### config.mk
export PLATFORM = asap7
export DESIGN_NAME = sw_debounce_sync
export DESIGN_NICKNAME = d
export VERILOG_FILES = /design/src/rtl/sw_debounce_sync.sv
export SDC_FILE = /design/constraint.sdc
export NUM_CORES = 1
export LEC_CHECK = 0
export ABC_AREA = 1
export BUFFER_PORTS_ARGS = -buffer_cell BUFx4_ASAP7_75t_R
export CAP_MARGIN = 40
export CORE_MARGIN = 1.2
export CORE_UTILIZATION = 35
export CORNER = TC
export CTS_CLUSTER_DIAMETER = 15
export DETAILED_ROUTE_END_ITERATION = 7
export SLEW_MARGIN = 40
export SYNTH_ARGS = -nofsm -noshare
export SYNTH_HDL_FRONTEND = slang
export SYNTH_SLANG_ARGS = --single-unit
### constraint.sdc
# times in ps, capacitances in fF
create_clock -name CLOCK_50 -period 550 [get_ports CLOCK_50]
set_input_delay 0 -clock CLOCK_50 [delete_from_list [all_inputs] [get_ports CLOCK_50]]
set_output_delay 0 -clock CLOCK_50 [all_outputs]
set_load 0.5 [all_outputs]
### src/rtl/sw_debounce_sync.sv
// sw_debounce_sync: two-flop synchroniser plus per-bit debounce with rise/fall strobes
module sw_debounce_sync #(
  parameter int WIDTH = 10,
  parameter int DEBOUNCE_CYCLES = 1000000
) (
  input  logic             CLOCK_50,
  input  logic             RESET,
  input  logic [WIDTH-1:0] SW,
  output logic [WIDTH-1:0] SW_DB,
  output logic [WIDTH-1:0] SW_RISE,
  output logic [WIDTH-1:0] SW_FALL,
  output logic             SW_CHANGED
);
  localparam int CNT_W = $clog2(DEBOUNCE_CYCLES + 1);
  localparam logic [CNT_W-1:0] LAST = CNT_W'(DEBOUNCE_CYCLES - 1);
  logic [WIDTH-1:0] sync1, sync2, expire;
  logic [CNT_W-1:0] cnt [WIDTH];
  // two-flop chain bringing the raw switches into the clock domain
  always_ff @(posedge CLOCK_50) begin
    sync1 <= RESET ? '0 : SW;
    sync2 <= RESET ? '0 : sync1;
  end
  for (genvar i = 0; i < WIDTH; i++) begin : g_bit
    assign expire[i] = (sync2[i] != SW_DB[i]) && (cnt[i] == LAST);
    // stability counter: cleared on agreement or expiry, otherwise counts the mismatch run
    always_ff @(posedge CLOCK_50)
      cnt[i] <= (RESET || sync2[i] == SW_DB[i] || expire[i]) ? '0 : cnt[i] + 1'b1;
  end
  // debounced level flips on expiry; strobes are registered alongside so they align with the flip
  always_ff @(posedge CLOCK_50) begin
    SW_DB      <= RESET ? '0 : SW_DB ^ expire;
    SW_RISE    <= RESET ? '0 : expire & sync2;
    SW_FALL    <= RESET ? '0 : expire & ~sync2;
    SW_CHANGED <= !RESET && |expire;
  end
endmodule

### Word level (Yosys, flattened, before mapping)

Memory sizes are Yosys's and may differ from the RTL's.
Cells that the tools add are included.

* add/sub/neg operators: 10
* equal/unequal tests: 30
* multiplexer cells: 10
* bitwise gates (word level): 4
* reduce and logical (&&, ||, !) cells: 33

Operators with widths (number)
* 20-bit by 1-bit adder with 20-bit output, second input constant: 10
* 20-bit equality test, second input constant: 10
* 20-bit 2-to-1 mux: 10
* 10-bit AND: 2
* 1-bit logical OR: 20
* 1-bit logical AND: 11
* 1-bit equality test: 10
* 1-bit != test: 10
* 10-bit NOT: 1
* 10-bit OR reduction: 1
* 10-bit bitwise XOR: 1
* 1-bit zero test: 1

* bits in registers: 51
* bits in writable memories: 200
* output and inout bits: 31
* word-level logic and storage cells: 94
* memories kept: 1

Memories
* cnt: depth 10, bits a word 20, read ports 10, clocked after memory_dff 0, wr ports 10, line 17 `logic [CNT_W-1:0] cnt [WIDTH];`

### Logic depth before layout (Yosys ltp)

Gate-level depths: netlist (run 1).

* depth in word-level cells: 4
* mapped depth: 10

### Worst setup path before layout (run 1)

OpenSTA, ideal clock, no wires.

* path kind: register to register
* start point: mem cnt[6][0] (netlist name)
* end point: mem cnt[6][12] (netlist name)
* arrival: 280.2 ps
* required time: 529.6 ps
* setup slack: 249.4 ps
* stages on the path, launching flop included: 11
* path buffers: 1
* cell sequence: DFFHQNx1 > NOR2x2 > NAND2x2 > NOR2x2 > NAND2x2 > NOR2x2 > INVx3 > NOR2x1 > AOI21x1 > BUFx6f > AND3x1

RTL lines (line)
* start: declaration: 17

==> results.yml, run 1 <==
status:
  status: "finished, final reports clean"
final_layout:
  syn_to_final_growth_pct: 10.9
  antennaDiodeCount: 0
  fin_nets: 1447
  layout_commonest_cell: "DFFHQNx1"
  final_area_um2: 190
  drive_gt1_share_pct: 20.6
  layout_common_cells: "251 x DFFHQNx1, 214 x INVx1, 165 x AND3x1"
  fill_cells: 2244
  fin_cells: 1606
routing:
  dr.pass1.iters: 4
  drc: 0
  viasPerCell: 6.25
  num_vias: 10000
  ant_nets: 0
  dr_wl_m3_um: 1180
  dr.first_iter.drc_count: 137
  m2Wirelength_um: 1150
  wl_um: 2520
  m4RoutedLength_um: 132
  wl_per_cell_um: 1.57
floorplan:
  die_x_um: 24.5
  start_util_pct: 35.5
  io_pins: 43
  core-area_um2: 482
  die_area_um2: 601
  die_y_um: 24.5
  row_count: 81
grt:
  grt_first_pass_wirelength_um: 4260
  grtUsageTotal_pct: 5.12
  grt_max_degree: 26
  grt_pass1_vias: 9702
  grt_overflow: 0
critical_path:
  worstRegToRegCells: 7
  critical_path_class: "reg -> reg"
  cp.arrival_ps: 399
  critical_path_required_ps: 628
  cp_cell_sequence: "NOR2x1, NAND2x1, OR4x1, NOR2x1, NOR3x1, NAND2x1, NOR2x1"
  rrSetupSlack_ps: 229
  worstSetupStartpointType: "flip-flop"
  critPathBufInv: 0
  cp_slowest_stage_delay_ps: 73
  r2r_start: "cnt[8][0]$_SDFF_PP0_"
  r2r_end: "cnt[8][18]$_SDFF_PP0_"
  slowest_stage: "NOR3x1"
  cp-end-kind: "flip-flop"
  cpLargestDelayFamily: "simple AND/OR/NAND/NOR gates"
  cp_common_cell: "NOR2x1"
  critPathMaxFanout: 20
place:
  globalplace.congestion: 0.514
  portBuffers: 42
  dp_hpwl_um: 1850
  dp_cells: 1536
  place_area_um2: 179
min_path:
  whs_endpoint: "SW_DB[2]$_SDFF_PP0_"
  holdPathStages: 5
  holdCritPathClass: "in -> reg"
  hold_start: "RESET"
clock_tree:
  cts.sinks: 251
  ctsResizeCount: 0
  ctsHtreeMaxLevel: 1
  root_buffer: "BUFx8"
  clkTransAtPathRegs_ps: 16
  insertion_delay_ps: 85
  cts_tree: "built"
  clockBufferDepth: 3
  cts_buffers: 16
timing:
  max_freq_mhz: 3110
  setup_violations: 0
  setup_tns_ps: 0
  skew_ps: 7.71
  hold_viol: 0
  tightestPinTransition_ps: 150
  finalCritPeriodShare_pct: 58.4
  drv_slew: 0
  rsz0062_at_grt: "false"
  min_period_ps: 321
  slew_headroom_pct: 53.0
yosys:
  yosysSeqAreaShare_pct: 42.8
  ys_types: 33
  syn_avg_cell_area_um2: 0.127
  yosys_register_bits: 251
  syn_area_um2: 171
  async_flop_share_pct: 0
  ys.flop_type: "DFFHQNx1"
  synth_nets: 1356
  yosys_warnings: 1
  syn_inst: 1344
power:
  p_per_area_mw_per_mm2: 5320
  p_leak_nw: 170
  vdd_drop_max_uv: 5340
flow_run:
  drv_cap: 0
-- kinds of logic (layout without fill, tap and decap cells) --
family | count (synthesis) | count (layout) | synth area share [%]
AND/OR/NAND/NOR | 687 | 687 | 38.8
AO/OA/AOI/OAI | 128 | 128 | 8.01
buffers and inverters | 238 | 338 | 6.62
flip-flops | 251 | 251 | 42.8
XOR/XNOR | 40 | 40 | 3.75
-- metrics by stage --
step	worst slack (ps)	power, mW	utilization [%]	hold slack (ps)
after floorplan	249	0.579	-	7.03
after global placement	200	0.582	37.0	32.5
after detailed placement	224	0.583	37.2	32.5
after CTS	226	1.02	39.4	3.76
after global routing	210	1.03	39.4	4.08
final	229	1.01	39.4	5.31
-- cells in the mapped netlist (4+ instances only) --
| master | count | area [um2] |
|---|---|---|
| DFFHQNx1 | 251 | 73.2 |
| INVx1 | 214 | 9.36 |
| AND3x1 | 165 | 14.4 |
| NAND2x1 | 163 | 14.3 |
| NOR2x1 | 136 | 11.9 |
| AND2x2 | 84 | 7.35 |
| OAI21x1 | 42 | 4.90 |
| AOI21x1 | 35 | 4.08 |
| XOR2x2 | 34 | 5.45 |
| AO21x1 | 33 | 2.89 |
| AND4x1 | 26 | 2.65 |
| NAND3x1 | 25 | 4.01 |
| NOR3x1 | 22 | 3.53 |
| OR3x1 | 19 | 1.66 |
| OA21x2 | 18 | 1.84 |
| BUFx2 | 14 | 1.02 |
| OR2x2 | 12 | 1.05 |
| OR4x1 | 12 | 1.22 |
| AND3x4 | 7 | 1.43 |
| XNOR2x2 | 6 | 0.962 |
| BUFx3 | 4 | 0.350 |
| NOR2x2 | 4 | 0.583 |
-- registers in the layout, indices dropped and copies added (netlist names) --
name and cells:
SW_FALL 10, sync2 10, cnt 200, SW_DB 10
SW_CHANGED 1, SW_RISE 10, sync1 10
-- worst max path at each step --
stage,start,to,slack (ps),cells past startpoint
5_1_grt,cnt[8][0]$_SDFF_PP0_,cnt[8][18]$_SDFF_PP0_,210,7
3_3_place_gp,RESET,cnt[6][19]$_SDFF_PP0_,200,7
6_report,cnt[8][0]$_SDFF_PP0_,cnt[8][18]$_SDFF_PP0_,229,7
3_5_place_dp,RESET,cnt[9][13]$_SDFF_PP0_,224,7
4_1_cts,cnt[8][0]$_SDFF_PP0_,cnt[8][18]$_SDFF_PP0_,226,7
2_1_floorplan,cnt[6][0]$_SDFF_PP0_,cnt[6][12]$_SDFF_PP0_,249,10
-- cell type report --
| cell class | instances | area [um2] | area share [%] |
|---|---|---|---|
| multi-input combinational | 855 | 86.5 | 45.6 |
| sequential | 251 | 73.2 | 38.6 |
| inverter | 217 | 9.55 | 5.04 |
| timing repair buffer | 94 | 8.62 | 4.54 |
| clock buffer | 23 | 6.17 | 3.25 |
| tap | 162 | 4.72 | 2.49 |
| clock inverter | 4 | 0.860 | 0.454 |
-- per-layer routing --
layer  up-vias  global-route usage, %  part of all wire (%)
M3         189                   10.3                    47
M7           -                      0                     0
M4          42                   1.42                   5.2
M5           0                  0.788                   2.2
M6           0                      0                     0
M1        4437                      -                     -
M2        5371                   12.4                    46
-- timing repair --
action | CTS | global route
hold endpoints to repair | 34 | 0
setup buffers | 0 | 0
hold buffers | 43 | 0
-- worst register-to-register path: stages (launching register included) --
cell and delay [ps]:
DFFHQNx1 61, NOR2x1 21, NAND2x1 24, OR4x1 45, NOR2x1 32, NOR3x1 74, NAND2x1 41, NOR2x1 17
-- power by group --
part	switching [mW]	total (mW)	internal, mW
registers	0.00184	0.546	0.544
logic	0.0127	0.0246	0.0118
clock network	0.198	0.438	0.241
No activity file was read; power rests on OpenSTA's default activity.
==> inputs of run 2 (changes only) <==
--- a/config.mk
+++ b/config.mk
@@ -5,7 +5,7 @@
 export SDC_FILE = /design/constraint.sdc
 export NUM_CORES = 1
 export LEC_CHECK = 0
-export ABC_AREA = 1
+export ABC_AREA = 0
 export BUFFER_PORTS_ARGS = -buffer_cell BUFx4_ASAP7_75t_R
 export CAP_MARGIN = 40
 export CORE_MARGIN = 1.2
==> constraint.sdc (replaced) <==
# times in ps, capacitances in fF
create_clock -name CLOCK_50 -period 320 [get_ports CLOCK_50]
set_input_delay 0 -clock CLOCK_50 [delete_from_list [all_inputs] [get_ports CLOCK_50]]
set_output_delay 0 -clock CLOCK_50 [all_outputs]
set_load 0.5 [all_outputs]
==> results.yml, run 2 <==
clock_tree:
  clkTransAtPathRegs_ps: 16
  cts_tree: "built"
  cts_buffers: 31
  ctsHtreeMaxLevel: 1
  insertion_delay_ps: 104
  clockBufferDepth: 3
  cts.sinks: 251
  root_buffer: "BUFx4"
timing:
  drv_slew: 0
  rsz0062_at_grt: "true"
  tightestPinTransition_ps: 92.8
  setup_tns_ps: -6.76
  min_period_ps: 323
  finalCritPeriodShare_pct: 101
  max_freq_mhz: 3090
  slew_headroom_pct: 71.0
  skew_ps: 8.21
  setup_violations: 3
  hold_viol: 0
  worst_slack_ps: -3.26
floorplan:
  start_util_pct: 35.8
  core-area_um2: 417
  die_x_um: 23.0
  row_count: 75
  io_pins: 43
  die_y_um: 23.0
  die_area_um2: 531
yosys:
  netlist_top_cells_count: "251 x DFFHQNx1, 163 x AND3x1, 130 x NAND2x1"
  synth_nets: 1091
  yosysSeqAreaShare_pct: 49.1
  yosysTopAreaCellShare_pct: 49.1
  synth.top_cells.by_area: "DFFHQNx1 49%, AND3x1 9.6%, NAND2x1 7.6%"
  ys_types: 25
  synth.most_common_cell: "DFFHQNx1"
  yosys_warnings: 1
  ys.flop_type: "DFFHQNx1"
  synth_top_cell_by_area: "DFFHQNx1"
  yosys_register_bits: 251
  syn_inst: 1079
  syn_area_um2: 149
  async_flop_share_pct: 0
  syn_avg_cell_area_um2: 0.138
final_layout:
  fin_nets: 1322
  regMostFlops: "cnt"
  syn_to_final_growth_pct: 20.7
  layout_commonest_cell: "DFFHQNx1"
  antennaDiodeCount: 0
  largest_reg_flops: 200
  layout_common_cells: "251 x DFFHQNx1, 163 x AND3x1, 130 x NAND2x1, 130 x BUFx3, 83 x INVx1"
  drive_gt1_share_pct: 36.2
  fin_cells: 1483
grt:
  grt_overflow: 0
  grt_pass1_vias: 8973
  grt_first_pass_wirelength_um: 3970
  grtUsageTotal_pct: 5.39
  grt_max_degree: 21
place:
  dp_cells: 1360
  globalplace.congestion: 0.534
  portBuffers: 42
  dp_hpwl_um: 1680
power:
  p_per_area_mw_per_mm2: 9910
  power_mw: 1.78
  p_leak_nw: 183
  vdd_drop_max_uv: 3450
critical_path:
  critical_path_required_ps: 409
  cp.arrival_ps: 413
  critPathMaxFanout: 3
  cp-end-kind: "flip-flop"
  rrSetupSlack_ps: -3
  critical_path_class: "reg -> reg"
  worstSetupStartpointType: "flip-flop"
  crit_start: "cnt[9][4]$_SDFF_PP0_"
  r2r_start: "cnt[9][4]$_SDFF_PP0_"
min_path:
  hold_start: "SW[2]"
  holdCritPathClass: "in -> reg"
routing:
  ant_nets: 0
  dr_wl_m3_um: 1090
  m4RoutedLength_um: 122
  m2Wirelength_um: 1110
  topRoutingLayerUsed: "M5"
  wl_um: 2390
  dr.first_iter.drc_count: 201
  viasPerCell: 6.31
  dr.pass1.iters: 3
  wl_per_cell_um: 1.61
  drc: 0
  num_vias: 9364
status:
  violations: "setup timing"
  status: "finished, violations left"
flow_run:
  drv_cap: 0
run 2: cell count changes in the layout (fill, tap and decap cells not counted), sizes merged, moves of 26 or more:
cell	before	now
AO21	33	5
BUF	117	284
NOR2	140	30
OR3	20	67
OR5	1	29
INV	219	85
NAND2	165	130
OR2	12	59
NAND3	27	1
AOI21	35	1
run 2: per-stage QoR:
stage                     worst slack (ps)  hold slack (ps)  util (%)  area, um2
final                                -3.26             6.08      43.2        180
after global routing                 -9.85           0.0949      43.2        180
after CTS                            -4.34             1.52      43.0        179
after detailed placement             -6.46             30.8      39.9        166
after global placement               -6.47             30.5      39.9        166
after floorplan                      -54.2             6.05         -        149
run 2: where the power goes:
| part | total, mW | switching [mW] | internal [mW] | leakage [nW] |
|---|---|---|---|---|
| clock network | 0.804 | 0.338 | 0.466 | 10.9 |
| logic | 0.0417 | 0.0186 | 0.0230 | 117 |
| registers | 0.938 | 0.00312 | 0.935 | 55.0 |
| total | 1.78 | 0.359 | 1.42 | 183 |
run 2: cell type report:
class / instances / area (um2)
fill: 1983 / 237
sequential: 251 / 73.2
multi-input combinational: 712 / 70.1
timing repair buffer: 231 / 20.2
clock buffer: 53 / 8.03
tap: 150 / 4.37
inverter: 83 / 3.63
clock inverter: 3 / 0.467
run 2: critical path, cell delays in order (launching register included):
cell      delay [ps]
DFFHQNx1          55
OR5x1             52
OR5x1             52
OR4x1             43
BUFx3             23
OR4x1             43
NAND2x1           13
AND3x1            27
run 2: layer usage:
metal  global-route usage [%]  vias to the layer above
M7                          0                        -
M6                          0                        0
M5                       1.19                        0
M4                       1.46                       67
M3                       10.3                      212
M2                       13.3                     4982
M1                          -                     4103
run 2: final timing paths:
kind,to,cells after the start
max,cnt[9][18]$_SDFF_PP0_,7
max reg2reg,cnt[9][18]$_SDFF_PP0_,7
min,sync1[2]$_SDFF_PP0_,7
min reg2reg,sync2[4]$_SDFF_PP0_,1
run 2: kinds of logic (layout without fill, tap and decap cells):
group / count (synthesis) / in the layout / share of synthesized area (%)
AOI/OAI and AO/OA: 48 / 48 / 3.73
and+or+nand+nor: 609 / 609 / 37.2
DFF: 251 / 251 / 49.1
buffers and inverters: 116 / 370 / 4.06
xor gates and xnor gates: 55 / 55 / 5.92
run 2: timing repair:
action | in CTS | in global routing
resized for setup | 0 | 2
hold buffers | 55 | 1
setup buffers | 3 | 8
pin swaps | 9 | 18
hold endpoints to repair | 46 | 1
endpoints found under the setup margin | 5 | 28
